<file path="src/rtl/mem_arbiter_pkg.sv">
// mem_arb_pkg: shared types and helpers for the memory-port arbiter.
//   arb_state_t  - arbiter FSM state encoding
//   owner_w()    - index width for a vector of n entries (never below 1 bit)
package mem_arb_pkg;

    typedef enum logic [1:0] {
        ARB_IDLE  = 2'd0,
        ARB_ISSUE = 2'd1,
        ARB_RESP  = 2'd2
    } arb_state_t;

    // Width of an index into n entries; a 1-entry space still needs a 1-bit field.
    function automatic int owner_w(input int n);
        return (n > 1) ? $clog2(n) : 1;
    endfunction

endpackage

</file>
<file path="src/rtl/mem_arbiter_if.sv">
// mem_arbiter_if: requester-side and memory-side bus of the arbiter.
//   Requester side: req_addr/req_rd/req_wr/req_wdata/req_lock (per requester, in)
//                   req_rdata (shared), req_ready, grant (out of arbiter)
//   Memory side:    mem_addr/mem_rd/mem_wr/mem_wdata (out of arbiter)
//                   mem_rdata/mem_ready (into arbiter)
// Modports: slave  - the arbiter's view
//           master - the environment's view (requesters + memory model)
interface mem_arbiter_if #(
    parameter int NUM_REQ    = 2,
    parameter int ADDR_WIDTH = 32,
    parameter int DATA_WIDTH = 32
);
    logic [NUM_REQ-1:0][ADDR_WIDTH-1:0] req_addr;
    logic [NUM_REQ-1:0]                 req_rd;
    logic [NUM_REQ-1:0]                 req_wr;
    logic [NUM_REQ-1:0][DATA_WIDTH-1:0] req_wdata;
    logic [NUM_REQ-1:0]                 req_lock;
    logic [DATA_WIDTH-1:0]              req_rdata;
    logic [NUM_REQ-1:0]                 req_ready;
    logic [NUM_REQ-1:0]                 grant;

    logic [ADDR_WIDTH-1:0]              mem_addr;
    logic                               mem_rd;
    logic                               mem_wr;
    logic [DATA_WIDTH-1:0]              mem_wdata;
    logic [DATA_WIDTH-1:0]              mem_rdata;
    logic                               mem_ready;

    modport slave (
        input  req_addr, req_rd, req_wr, req_wdata, req_lock,
        output req_rdata, req_ready, grant,
        output mem_addr, mem_rd, mem_wr, mem_wdata,
        input  mem_rdata, mem_ready
    );

    modport master (
        output req_addr, req_rd, req_wr, req_wdata, req_lock,
        input  req_rdata, req_ready, grant,
        input  mem_addr, mem_rd, mem_wr, mem_wdata,
        output mem_rdata, mem_ready
    );
endinterface

</file>
<file path="src/rtl/mem_arbiter_rr_picker.sv">
// rr_picker: combinational round-robin winner selection.
//   req        - per-requester request (rd|wr)
//   last_owner - index of the most recent winner
//   lock_hold  - current owner holds a live lock and is requesting
//   win_idx    - selected requester (only meaningful with win_vld)
//   win_vld    - at least one request present
module rr_picker
    import mem_arb_pkg::*;
#(
    parameter int NUM_REQ = 2,
    parameter int IDX_W   = owner_w(NUM_REQ)
) (
    input  logic [NUM_REQ-1:0] req,
    input  logic [IDX_W-1:0]   last_owner,
    input  logic               lock_hold,
    output logic [IDX_W-1:0]   win_idx,
    output logic               win_vld
);

    int               cand_i;
    logic [IDX_W-1:0] cand;
    logic             found;

    always_comb begin
        win_vld = |req;
        win_idx = last_owner;
        cand_i  = 0;
        cand    = '0;
        // A live lock keeps the grant on last_owner; otherwise scan upward
        // from last_owner+1 and wrap, ending on last_owner itself.
        found   = lock_hold;
        for (int k = 1; k <= NUM_REQ; k++) begin
            cand_i = (int'(last_owner) + k) % NUM_REQ;
            cand   = IDX_W'(cand_i);
            if (!found && req[cand]) begin
                win_idx = cand;
                found   = 1'b1;
            end
        end
    end

endmodule

</file>
<file path="src/rtl/mem_arbiter.sv">
// mem_arbiter: round-robin sharing of one memory port among NUM_REQ requesters.
//   clk, rst_n - clock, asynchronous active-low reset
//   bus        - mem_arbiter_if.slave: requester request/response lines and
//                the registered memory port
// Flow: IDLE picks a winner and registers its request onto the memory port,
// ISSUE holds it until mem_ready, RESP pulses req_ready[owner] with the read
// data and decides whether the owner keeps a lock for its next transaction.
module mem_arbiter
    import mem_arb_pkg::*;
#(
    parameter int NUM_REQ    = 2,
    parameter int ADDR_WIDTH = 32,
    parameter int DATA_WIDTH = 32,
    parameter int MAX_HOLD   = 4
) (
    input  logic          clk,
    input  logic          rst_n,
    mem_arbiter_if.slave  bus
);

    localparam int IDX_W  = owner_w(NUM_REQ);
    localparam int HOLD_W = owner_w(MAX_HOLD);

    arb_state_t state, state_nxt;
    logic       issue_go, resp_go;

    logic [NUM_REQ-1:0]    req_vec;
    logic [IDX_W-1:0]      last_owner;
    logic [IDX_W-1:0]      win_idx;
    logic                  win_vld;
    logic                  owner_req;
    logic                  lock_active;
    logic [HOLD_W-1:0]     hold_cnt;
    logic                  lock_keep;

    logic [ADDR_WIDTH-1:0] mem_addr_q;
    logic [DATA_WIDTH-1:0] mem_wdata_q;
    logic                  mem_rd_q, mem_wr_q;
    logic [DATA_WIDTH-1:0] req_rdata_q;
    logic [NUM_REQ-1:0]    req_ready_q;
    logic [NUM_REQ-1:0]    grant_q;

    assign req_vec   = bus.req_rd | bus.req_wr;
    assign owner_req = req_vec[last_owner];

    // last_owner doubles as the current owner from ISSUE through RESP.
    // Lock is extended only while the owner's run stays below MAX_HOLD.
    assign lock_keep = bus.req_lock[last_owner] && (int'(hold_cnt) < MAX_HOLD - 1);

    rr_picker #(
        .NUM_REQ (NUM_REQ),
        .IDX_W   (IDX_W)
    ) u_picker (
        .req        (req_vec),
        .last_owner (last_owner),
        .lock_hold  (lock_active & owner_req),
        .win_idx    (win_idx),
        .win_vld    (win_vld)
    );

    // ---------------- FSM ----------------
    always_ff @(posedge clk or negedge rst_n) begin
        if (!rst_n) state <= ARB_IDLE;
        else        state <= state_nxt;
    end

    always_comb begin
        state_nxt = state;
        issue_go  = 1'b0;
        resp_go   = 1'b0;
        case (state)
            ARB_IDLE: begin
                if (win_vld) begin
                    state_nxt = ARB_ISSUE;
                    issue_go  = 1'b1;
                end
            end
            ARB_ISSUE: begin
                if (bus.mem_ready) begin
                    state_nxt = ARB_RESP;
                    resp_go   = 1'b1;
                end
            end
            ARB_RESP: state_nxt = ARB_IDLE;
            default:  state_nxt = ARB_IDLE;
        endcase
    end

    // ---------------- memory port ----------------
    // Address/data load only on issue, so they hold through ISSUE and RESP.
    always_ff @(posedge clk or negedge rst_n) begin
        if (!rst_n) begin
            mem_addr_q  <= '0;
            mem_wdata_q <= '0;
            mem_rd_q    <= 1'b0;
            mem_wr_q    <= 1'b0;
        end else if (issue_go) begin
            mem_addr_q  <= bus.req_addr[win_idx];
            mem_wdata_q <= bus.req_wdata[win_idx];
            // rd and wr together is illegal; it goes out as a write.
            mem_wr_q    <= bus.req_wr[win_idx];
            mem_rd_q    <= bus.req_rd[win_idx] & ~bus.req_wr[win_idx];
        end else if (resp_go) begin
            mem_rd_q    <= 1'b0;
            mem_wr_q    <= 1'b0;
        end
    end

    // ---------------- requester response ----------------
    always_ff @(posedge clk or negedge rst_n) begin
        if (!rst_n) begin
            req_rdata_q <= '0;
            req_ready_q <= '0;
        end else begin
            req_ready_q <= '0;
            if (resp_go) begin
                req_rdata_q <= bus.mem_rdata;
                req_ready_q <= NUM_REQ'(1) << last_owner;
            end
        end
    end

    // ---------------- ownership / lock ----------------
    always_ff @(posedge clk or negedge rst_n) begin
        if (!rst_n) begin
            grant_q     <= '0;
            last_owner  <= IDX_W'(NUM_REQ - 1);
            lock_active <= 1'b0;
            hold_cnt    <= '0;
        end else begin
            case (state)
                ARB_IDLE: begin
                    // Owner walked away: the lock is gone even if nobody else asks.
                    if (lock_active && !owner_req) begin
                        lock_active <= 1'b0;
                        hold_cnt    <= '0;
                    end
                    if (issue_go) begin
                        grant_q    <= NUM_REQ'(1) << win_idx;
                        last_owner <= win_idx;
                        if (win_idx != last_owner) hold_cnt <= '0;
                    end
                end
                ARB_RESP: begin
                    grant_q <= '0;
                    if (lock_keep) begin
                        lock_active <= 1'b1;
                        hold_cnt    <= hold_cnt + HOLD_W'(1);
                    end else begin
                        lock_active <= 1'b0;
                        hold_cnt    <= '0;
                    end
                end
                default: ;
            endcase
        end
    end

    assign bus.mem_addr  = mem_addr_q;
    assign bus.mem_wdata = mem_wdata_q;
    assign bus.mem_rd    = mem_rd_q;
    assign bus.mem_wr    = mem_wr_q;
    assign bus.req_rdata = req_rdata_q;
    assign bus.req_ready = req_ready_q;
    assign bus.grant     = grant_q;

endmodule
</file>
<file path="src/flat_wrapper.sv">
// flat-port wrapper written by rule: the top's interface ports become plain ports
module mem_arbiter_flat import mem_arb_pkg::*;
#(
    parameter int NUM_REQ    = 2,
    parameter int ADDR_WIDTH = 32,
    parameter int DATA_WIDTH = 32,
    parameter int MAX_HOLD   = 4
)
  (clk, rst_n, bus_req_addr, bus_req_rd, bus_req_wr, bus_req_wdata, bus_req_lock, bus_req_rdata, bus_req_ready, bus_grant, bus_mem_addr, bus_mem_rd, bus_mem_wr, bus_mem_wdata, bus_mem_rdata, bus_mem_ready);
  mem_arbiter_if #(.NUM_REQ(NUM_REQ), .ADDR_WIDTH(ADDR_WIDTH), .DATA_WIDTH(DATA_WIDTH)) bus_i ();
  input  logic clk;
  input  logic rst_n;
  input wire logic [$bits(bus_i.req_addr)-1:0] bus_req_addr;
  input wire logic [$bits(bus_i.req_rd)-1:0] bus_req_rd;
  input wire logic [$bits(bus_i.req_wr)-1:0] bus_req_wr;
  input wire logic [$bits(bus_i.req_wdata)-1:0] bus_req_wdata;
  input wire logic [$bits(bus_i.req_lock)-1:0] bus_req_lock;
  output wire logic [$bits(bus_i.req_rdata)-1:0] bus_req_rdata;
  output wire logic [$bits(bus_i.req_ready)-1:0] bus_req_ready;
  output wire logic [$bits(bus_i.grant)-1:0] bus_grant;
  output wire logic [$bits(bus_i.mem_addr)-1:0] bus_mem_addr;
  output wire logic [$bits(bus_i.mem_rd)-1:0] bus_mem_rd;
  output wire logic [$bits(bus_i.mem_wr)-1:0] bus_mem_wr;
  output wire logic [$bits(bus_i.mem_wdata)-1:0] bus_mem_wdata;
  input wire logic [$bits(bus_i.mem_rdata)-1:0] bus_mem_rdata;
  input wire logic [$bits(bus_i.mem_ready)-1:0] bus_mem_ready;
  assign bus_i.req_addr = bus_req_addr;
  assign bus_i.req_rd = bus_req_rd;
  assign bus_i.req_wr = bus_req_wr;
  assign bus_i.req_wdata = bus_req_wdata;
  assign bus_i.req_lock = bus_req_lock;
  assign bus_req_rdata = bus_i.req_rdata;
  assign bus_req_ready = bus_i.req_ready;
  assign bus_grant = bus_i.grant;
  assign bus_mem_addr = bus_i.mem_addr;
  assign bus_mem_rd = bus_i.mem_rd;
  assign bus_mem_wr = bus_i.mem_wr;
  assign bus_mem_wdata = bus_i.mem_wdata;
  assign bus_i.mem_rdata = bus_mem_rdata;
  assign bus_i.mem_ready = bus_mem_ready;
  mem_arbiter #(.NUM_REQ(NUM_REQ), .ADDR_WIDTH(ADDR_WIDTH), .DATA_WIDTH(DATA_WIDTH), .MAX_HOLD(MAX_HOLD)) u_core (.clk(clk), .rst_n(rst_n), .bus(bus_i));
endmodule
</file>
<file path="config.mk">
export PLATFORM = asap7
export DESIGN_NAME = mem_arbiter_flat
export DESIGN_NICKNAME = d
export VERILOG_FILES = /design/src/rtl/mem_arbiter_pkg.sv /design/src/rtl/mem_arbiter_if.sv /design/src/rtl/mem_arbiter_rr_picker.sv /design/src/rtl/mem_arbiter.sv /design/src/flat_wrapper.sv
export SDC_FILE = /design/constraint.sdc
export NUM_CORES = 1
export LEC_CHECK = 0
export BUFFER_PORTS_ARGS = -buffer_cell BUFx2_ASAP7_75t_R
export CORE_MARGIN = 2
export CORE_UTILIZATION = 47
export CORNER = BC
export CTS_BUF_LIST = BUFx16f_ASAP7_75t_R
export CTS_CLUSTER_SIZE = 20
export DETAILED_ROUTE_END_ITERATION = 10
export PLACE_DENSITY = 0.79
export SLEW_MARGIN = 20
export SYNTH_ARGS = -nofsm -noshare
export SYNTH_HDL_FRONTEND = slang
export SYNTH_SLANG_ARGS = --single-unit
export TNS_END_PERCENT = 50
</file>
<file path="constraint.sdc">
# times in ps, capacitances in fF
create_clock -name clk -period 170 [get_ports clk]
set_input_delay 8.5 -clock clk [delete_from_list [all_inputs] [get_ports clk]]
set_output_delay 8.5 -clock clk [all_outputs]
set_load 2 [all_outputs]
</file>
# Word-level counts from Yosys, hierarchy flattened
# Index checks and enable logic that the tools add are counted.
# word_totals
reg_bits	108
inputBits	169
output_inout_bits	102
# classes
n_addsub	3
order_cmp	5
n_eq_ne	7
shift	2
muxes	40
bitwise_logic	4
n_reduce_logical	15
# ops
cell	n
32-bit two-way mux	4
1-bit two-way mux	24
2-bit two-way mux	8
2-bit case mux with 2 select lines	3
1-bit by 2-bit < comparator with 1-bit output (second input constant)	4
2-bit AND reduction	4
1-bit logical AND	4
2-bit by 1-bit inequality test with 1-bit output (second input constant)	2
2-bit inequality test (second input constant)	2
2-bit nonzero test	2
1-bit by 1-bit << shifter with 2-bit output (first input constant)	2
1-bit zero test	3
1-bit adder (second input constant)	2
2-bit by 1-bit adder with 2-bit output (second input constant)	1
1-bit bitwise AND	2
2-bit by 1-bit equality test with 1-bit output (second input constant)	1
2-bit equality test (second input constant)	1
2-bit zero test	1
2-bit < comparator (second input constant)	1
2-bit OR	1
1-bit case mux with 2 select lines	1
2-bit OR reduction	1
1-bit inequality test	1
1-bit NOT	1

# Longest topological paths before layout
# Gate-level depths: netlist of the first run.
# logic_depth
depth_word	15
depth_mapped	7
mapped_depth_nobuf	5

# Modules after synthesis
# From an unflattened synthesis of the first run, not the netlist that was laid out.
# unflattened
cells_unflattened	625
area_unflattened_um2	83.820
# by_module_without_submodules
module	instances	cells_per_inst	area_each_um2
mem_arbiter	1	620	83.383
rr_picker	1	5	0.437

# Least setup slack after synthesis of the first run
# Ideal clock, no wire load.
# synth_path
kind	reg2reg
startpoint	register u_core.state[1]
endpoint	register u_core.req_rdata_q[0], in the netlist u_core.bus.req_rdata[0]
arrival_ps	174.5
required_time_ps	155.2
path_slack_ps	-19.2
stages_incl_launch_ff	7
period_less_slack_ps	189.2
cell_sequence	DFFASRHQNx1 -> INVx1 -> OR3x1 -> INVx2 -> BUFx2 -> AND2x2 -> AO21x1
# synth_via
elab_chain_cells	2
# synth_lines
element	line_no	text
start: declaration	mem_arbiter.sv:24	arb_state_t state, state_nxt;
start signal: assignment	mem_arbiter.sv:64	else state <= state_nxt;
2-bit by 1-bit equality test with 1-bit output	mem_arbiter.sv:71	case (state)
1-bit two-way mux	mem_arbiter.sv:71	
end signal: assignment	mem_arbiter.sv:117	req_rdata_q <= bus.mem_rdata;
end: declaration	mem_arbiter.sv:39	logic [DATA_WIDTH-1:0] req_rdata_q;
# No other way between the ends.
# A chain may end at the register's enable or synchronous reset.

# Final worst setup path of the first run
# layout_path
startpoint	register u_core.state[1]
endpoint	register u_core.mem_wdata_q[27], in the netlist u_core.bus.mem_wdata[27]
# layout_via
elab_chain_cells	2
# layout_lines
element	line_no	text
2-bit zero test	mem_arbiter.sv:71	
1-bit two-way mux	mem_arbiter.sv:71	
end signal: assignment	mem_arbiter.sv:99	mem_wdata_q <= bus.req_wdata[win_idx];
end: declaration	mem_arbiter.sv:37	logic [DATA_WIDTH-1:0] mem_wdata_q;
# No other way between the ends.

==> flow_summary.json, run 1 <==
{
  "yosysTopAreaCell": "DFFASRHQNx1",
  "rsz0062_at_grt": "yes",
  "synth_most_common_cell": "INVx1",
  "postRouteAntennaNets": 0,
  "worst_slack_ps": -14.5,
  "synth_top_area_share_pct": 42.6,
  "track_usage_pct": 10.6,
  "clk_latency_ps": 39,
  "outcome": "finished with violations",
  "peakVddDrop_mv": 14.7,
  "drc_errors": 0,
  "dp_worst_setup_slack_ps": 1.51,
  "swShare_pct": 41.3,
  "ios": 271,
  "num-nets-final": 1429,
  "root_buffer": "BUFx16f",
  "die_area_um2": 335,
  "cp_top_family": "flip-flops",
  "core_area_um2": 199,
  "setup_viol_count_final": 53,
  "die_h_um": 18.3,
  "post-route-period-util_pct": 109,
  "min_delay_path_depth": 4,
  "routed_via_density": 6.74,
  "yosysSeqAreaShare_pct": 42.6,
  "synth.top_cells.by_area": "DFFASRHQNx1 (43%), AOI221x1 (14%), OA211x2 (8.1%)",
  "skew_ps": 3.10,
  "grt_pass1_vias": 8453,
  "place_inst": 1177,
  "crit_slowest_cell": "DFFASRHQNx1",
  "wl_m3_um": 1380,
  "required_ps": 193,
  "area_delta_synth_final_pct": 48.3,
  "crit_path_start_kind": "flop",
  "r2r_slack_ps": -14,
  "clk_pin_slew_worst_paths_ps": 16,
  "min_path_type": "primary input to flop",
  "worstHoldEndpoint": "u_core.bus.req_rdata[7]",
  "fp.dieW_um": 18.3,
  "hold_viol": 0,
  "cts_sinks": 108,
  "hold_path_startpoint": "bus_mem_rdata[7]",
  "tritoncts": "done",
  "pwr-share-clk_pct": 14.9,
  "totalWireLength_um": 3060,
  "synth_seq_cells": 108,
  "instances_no_fill": 1369,
  "violations": "negative setup slack",
  "drv_slew": 0,
  "rr_startpoint": "u_core.state[1]",
  "p_per_area_mw_per_mm2": 46800,
  "crit_arrival_ps": 207,
  "period_minus_slack_ps": 184,
  "crit_type": "flop to flop",
  "ys.warnings.count": 1,
  "seqPwrFrac_pct": 29.3,
  "reg2regPathDepth": 5,
  "dr_wl_m4_um": 497,
  "wl_per_cell_um": 2.24,
  "comb_power_share_pct": 55.8,
  "p_int_mw": 3.91,
  "initial_core_util_pct": 48.2,
  "numCtsBuffers": 9,
  "drive_gt1_share_pct": 49.7,
  "via_count": 9233,
  "regToRegEndpoint": "u_core.bus.mem_wdata[27]",
  "synth.cell_area_um2": 96.1,
  "cpPeakStageDelay_ps": 48,
  "clk_path_buf_depth": 2,
  "io_buffers": 270,
  "max-slew-margin-rel_pct": 79.2,
  "grt_max_degree": 69,
  "std_cell_rows": 52,
  "dp_hpwl_um": 2080,
  "fmax_mhz": 5420,
  "cts_max_level": 3,
  "endpoint_kind": "flop",
  "leakage_nw": 70.6,
  "synth_ff_type": "DFFASRHQNx1",
  "tightest_slew_ps": 66.6,
  "path_buf_inv": 1,
  "async_flop_share_pct": 100,
  "wl_m2_um": 987,
  "synthTopCellsByCount": "INVx1 (173), DFFASRHQNx1 (108), AND3x1 (69)",
  "holdWs_ps": 2.14,
  "crit_chain": "AND2x4, BUFx12f, AND3x1, OA211x2, AOI221x1",
  "synth.distinct_cells": 26,
  "dr.pass1.iters": 4,
  "finalWeightedCongestion": 0.589,
  "maxCapViolations": 0,
  "synth.avg_cell_area_um2": 0.135,
  "n_antenna_cell": 0,
  "grt_pass1_wl_um": 4620,
  "critical_path_peak_fanout": 33,
  "drtIter0Drc": 267,
  "postSynthCellCount": 714,
  "power.switching_mw": 2.75,
  "gr-total-overflow": 0
}
## power by group through the flow
stage	Sequential, mW	Combinational, mW	Clock (mW)
floorplan	1.93	2.56	0
global placement	1.96	3.46	0
detailed placement	1.97	3.47	0
CTS	1.95	3.61	0.994
global route	1.97	3.87	1.02
finish	1.95	3.72	0.994
## stage by stage
stage	setup TNS (ps)	area (um2)	power (mW)	util (%)
2_1_floorplan	-234	102	4.49	-
3_3_place_gp	0	124	5.42	62.1
3_5_place_dp	0	124	5.44	62.1
4_1_cts	-1.04	142	6.55	71.0
5_1_grt	-102	143	6.87	71.5
6_report	-257	143	6.67	71.5
## cell type report
type / instances / area [um2]
clock buffers: 9 / 2.89
tie cells: 108 / 4.72
clock inverters: 7 / 1.90
multi-input cells: 366 / 42.5
repair buffers: 493 / 39.0
inverters: 174 / 7.65
well taps: 104 / 3.03
flip-flops and latches: 108 / 40.9
fillers: 934 / 56.8
## flip-flops by register name, summed over array words and instances, names as in the netlist
register / cells
u_core.bus.grant: 2
u_core.lock_active: 1
u_core.bus.req_rdata: 32
u_core.bus.req_ready: 2
u_core.bus.mem_wdata: 32
u_core.hold_cnt: 2
u_core.state: 2
u_core.bus.mem_wr: 1
u_core.bus.mem_rd: 1
u_core.bus.mem_addr: 32
u_core.last_owner: 1
## tightest hold or removal path, delay by kind of cell
family,cells,cell delay [ps]
buffers and inverters,2,23
and+or+nand+nor,1,13
AOI/OAI and AO/OA,1,12
## per-layer routing
metal	track usage [%]	vias up	share of wire, %
M5	4.33	2	6.4
M2	22.3	4846	32
M3	19.8	869	45
M6	0	0	0
M1	-	3354	-
M7	0	-	0
M4	6.01	162	16
## cell families (layout without fill, tap and decap cells)
group / after synthesis / after routing / share of synthesized area, %
compound gates: 186 / 186 / 27.5
buf+inv: 239 / 683 / 13.4
flops: 108 / 108 / 42.6
other cells: 1 / 108 / 0.0455
simple gates: 180 / 180 / 16.5
## placed cells by master (no fill, tap or decap)
master	netlist	final
AOI221x1	64	64
NOR2x2	0	2
AND3x1	69	69
OA211x2	67	67
BUFx4f	2	4
CKINVDCx8	0	2
AND2x2	35	33
AOI211x1	1	1
NAND2x1	2	2
BUFx6f	3	17
AO32x1	2	2
OAI22x1	1	1
AND2x4	0	2
BUFx24	0	1
OR2x2	2	2
AO21x2	0	1
CKINVDCx6p67	0	2
AO211x2	1	1
INVx1	173	172
OA21x2	6	6
INVx3	0	1
NAND2x2	1	1
BUFx10	0	2
BUFx3	17	24
BUFx2	43	442
BUFx12f	0	2
OAI21x1	4	4
OR3x2	0	1
OR3x1	5	4
BUFx16f	0	10
TIEHIx1	1	108
AO21x1	39	38
NOR2x1	65	63
DFFASRHQNx1	108	108
INVx2	1	1
CKINVDCx10	0	1
INVx5	0	2
AO31x2	1	1
OR4x2	1	1
## how the worst max path moves through the flow
stage	start	end	slack, ps	cells after the start
CTS	u_core.state[1]	u_core.bus.mem_addr[27]	-0.4	5
detailed placement	u_core.lock_active	u_core.bus.mem_addr[29]	2	5
finish	u_core.state[1]	u_core.bus.mem_wdata[27]	-14	5
floorplan	u_core.state[1]	u_core.bus.req_rdata[18]	-4	6
global placement	u_core.lock_active	u_core.bus.mem_addr[25]	4	5
global route	u_core.state[1]	u_core.bus.mem_wdata[31]	-8	6
## timing repair
action,CTS,global route
resized for setup,8,8
hold buffers,172,0
setup endpoints to repair,27,69
setup buffers,0,2
gates cloned,0,2
hold endpoints to repair,111,0
pin swaps,1,1
Power figures use the tool's default switching activity.
==> run 2: changes to the inputs <==
--- a/config.mk
+++ b/config.mk
@@ -5,14 +5,16 @@
 export SDC_FILE = /design/constraint.sdc
 export NUM_CORES = 1
 export LEC_CHECK = 0
+export ABC_AREA = 1
 export BUFFER_PORTS_ARGS = -buffer_cell BUFx2_ASAP7_75t_R
+export CAP_MARGIN = 5
 export CORE_MARGIN = 2
-export CORE_UTILIZATION = 47
+export CORE_UTILIZATION = 46
 export CORNER = BC
 export CTS_BUF_LIST = BUFx16f_ASAP7_75t_R
 export CTS_CLUSTER_SIZE = 20
 export DETAILED_ROUTE_END_ITERATION = 10
-export PLACE_DENSITY = 0.79
+export PLACE_DENSITY = 0.78
 export SLEW_MARGIN = 20
 export SYNTH_ARGS = -nofsm -noshare
 export SYNTH_HDL_FRONTEND = slang
==> run 2 against run 1 <==
The run still ends with negative setup slack unresolved. Non-clock buffer count is 136 higher. Routed wire length is 2.0% lower. Worst hold slack worse by 0.78 ps. Critical path type unchanged. Critical endpoint is now u_core.bus.mem_addr[24].
==> flow_summary.json, run 2 <==
{
  "outcome": "finished with violations",
  "violations": "negative setup slack",
  "totalWireLength_um": 3000,
  "cts_max_level": 3,
  "tritoncts": "done",
  "wl_per_cell_um": 2.07,
  "dr.pass1.iters": 4,
  "cts_sinks": 108,
  "n_antenna_cell": 0,
  "instances_no_fill": 1449,
  "drc_errors": 0,
  "ios": 271,
  "multiInputGateArea_um2": 42.2,
  "leakage_nw": 84.8,
  "clk_latency_ps": 39,
  "gr-total-overflow": 0,
  "postRouteAntennaNets": 0,
  "layout_common_cells": "BUFx2 (575), NAND2x2 (119), INVx1 (114)",
  "finalWeightedCongestion": 0.560,
  "peakVddDrop_mv": 13.4,
  "yosysSeqAreaShare_pct": 44.2,
  "crit_type": "flop to flop",
  "yosysTopAreaCell": "DFFASRHQNx1",
  "crit_path_start_kind": "flop",
  "maxCapViolations": 0,
  "cpPeakStageDelay_ps": 45,
  "core_area_um2": 194,
  "synth_top_area_share_pct": 44.2,
  "grt_max_degree": 49,
  "synthTopCellsByCount": "NAND2x2 (118), INVx1 (114), DFFASRHQNx1 (108)",
  "root_buffer": "BUFx16f",
  "track_usage_pct": 10.0,
  "cp_top_family": "buffers and inverters",
  "drv_slew": 0,
  "synth_seq_cells": 108,
  "min_path_type": "primary input to flop",
  "synth.top_cells.by_area": "DFFASRHQNx1 (44%), NAND2x2 (19%), AOI21x1 (8.8%)",
  "clk_path_buf_depth": 2,
  "grt_pass1_wl_um": 4190,
  "setup_viol_count_final": 69,
  "tightest_slew_ps": 88.3,
  "p_per_area_mw_per_mm2": 46800,
  "synth.distinct_cells": 23,
  "period_minus_slack_ps": 206,
  "ys.warnings.count": 1,
  "max-slew-margin-rel_pct": 72.4,
  "mostFrequentLayoutCell": "BUFx2",
  "worst_slack_ps": -35.9,
  "synth.cell_area_um2": 92.6,
  "path_buf_inv": 4,
  "skew_ps": 3.95,
  "endpoint_kind": "flop",
  "numCtsBuffers": 9,
  "fmax_mhz": 4860,
  "holdWs_ps": 1.35,
  "fp.dieW_um": 18.2,
  "post-route-period-util_pct": 121,
  "dp_hpwl_um": 1950,
  "async_flop_share_pct": 100,
  "synth.avg_cell_area_um2": 0.147,
  "postSynthCellCount": 628,
  "drive_gt1_share_pct": 62.2,
  "dp_worst_setup_slack_ps": -30.3,
  "num-nets-final": 1511,
  "required_ps": 193,
  "synth_ff_type": "DFFASRHQNx1",
  "io_buffers": 270,
  "hold_viol": 0,
  "critical_path_peak_fanout": 8,
  "place_inst": 1123,
  "area_delta_synth_final_pct": 61.2,
  "tns_ps": -2095,
  "die_area_um2": 331,
  "synth_most_common_cell": "NAND2x2",
  "initial_core_util_pct": 47.7,
  "die_h_um": 18.2,
  "finish.utilization_pct": 77.0,
  "std_cell_rows": 51,
  "clk_pin_slew_worst_paths_ps": 15,
  "via_count": 8512,
  "crit_chain": "BUFx6f, INVx8, OAI21x1, AOI21x1, OAI21x1, AOI21x1, BUFx6f, BUFx4f, NAND2x2, NAND2x2",
  "fillCellCount": 738,
  "rsz0062_at_grt": "yes",
  "drtIter0Drc": 166,
  "grt_pass1_vias": 7884,
  "crit_slowest_cell": "DFFASRHQNx1",
  "routed_via_density": 5.87,
  "regArea_um2": 40.9,
  "crit_arrival_ps": 229
}
-- run 2: power by group --
part / switching, mW / leakage [nW] / internal, mW
clock: 0.421 / 3.47 / 0.513
sequential: 0.154 / 12.2 / 1.59
combinational: 2.37 / 69.1 / 1.95
total: 2.95 / 84.8 / 4.05
-- run 2: repair_timing --
item	4_1_cts	5_1_grt
setup buffers	1	1
cloned	0	3
endpoints found under the hold margin	112	38
gates resized for setup	12	9
hold buffers	229	76
endpoints found under the setup margin	70	71
pin swaps	7	4
-- run 2: layout make-up --
type,count,area share (%)
Multi-Input combinational cell,371,28.3
Clock inverter,7,0.742
Clock buffer,9,1.93
Tap cell,102,1.99
Timing Repair Buffer,629,33.0
Sequential cell,108,27.4
Tie cell,108,3.16
Inverter,115,3.44
-- run 2: through the flow --
step	area (um2)	total power [mW]
floorplan	97.4	4.77
finish	149	7.00
detailed placement	121	5.71
global route	149	7.22
CTS	143	6.84
global placement	121	5.67
-- run 2: final timing paths --
| check | startpoint | endpoint | slack (ps) | depth (start not counted) |
|---|---|---|---|---|
| min | bus_mem_rdata[8] | u_core.bus.req_rdata[8] | 1 | 4 |
| min reg2reg | u_core.hold_cnt[1] | u_core.hold_cnt[1] | 43 | 1 |
| max reg2reg | u_core.last_owner | u_core.bus.mem_addr[24] | -36 | 10 |
| max in group asynchronous | rst_n | u_core.last_owner | 116 | 4 |
| min in group asynchronous | rst_n | u_core.bus.req_rdata[8] | 9 | 4 |
| max | u_core.last_owner | u_core.bus.mem_addr[24] | -36 | 10 |
-- run 2: cell families (layout without fill, tap and decap cells) --
| family | after synthesis | count (layout) | synth area share, % |
|---|---|---|---|
| buffers and inverters | 148 | 760 | 10.2 |
| flip-flops | 108 | 108 | 44.2 |
| AND/OR/NAND/NOR | 251 | 251 | 31.4 |
| AO/OA/AOI/OAI | 120 | 120 | 14.1 |
| other | 1 | 108 | 0.0472 |
-- run 2: tightest hold or removal path, stage by stage --
cell and delay [ps]:
BUFx2 11, BUFx2 12, AND3x1 11, AO21x1 12
-- run 2: per-layer routing --
metal  vias up  routed length [um]  global-route usage, %
M1        3222                   -                      -
M2        4376                 869                   19.2
M3         740                1520                   20.9
M4         170                 415                   5.01
M5           4                 191                   3.84
M6           0                   0                      0
M7           -                   0                      0
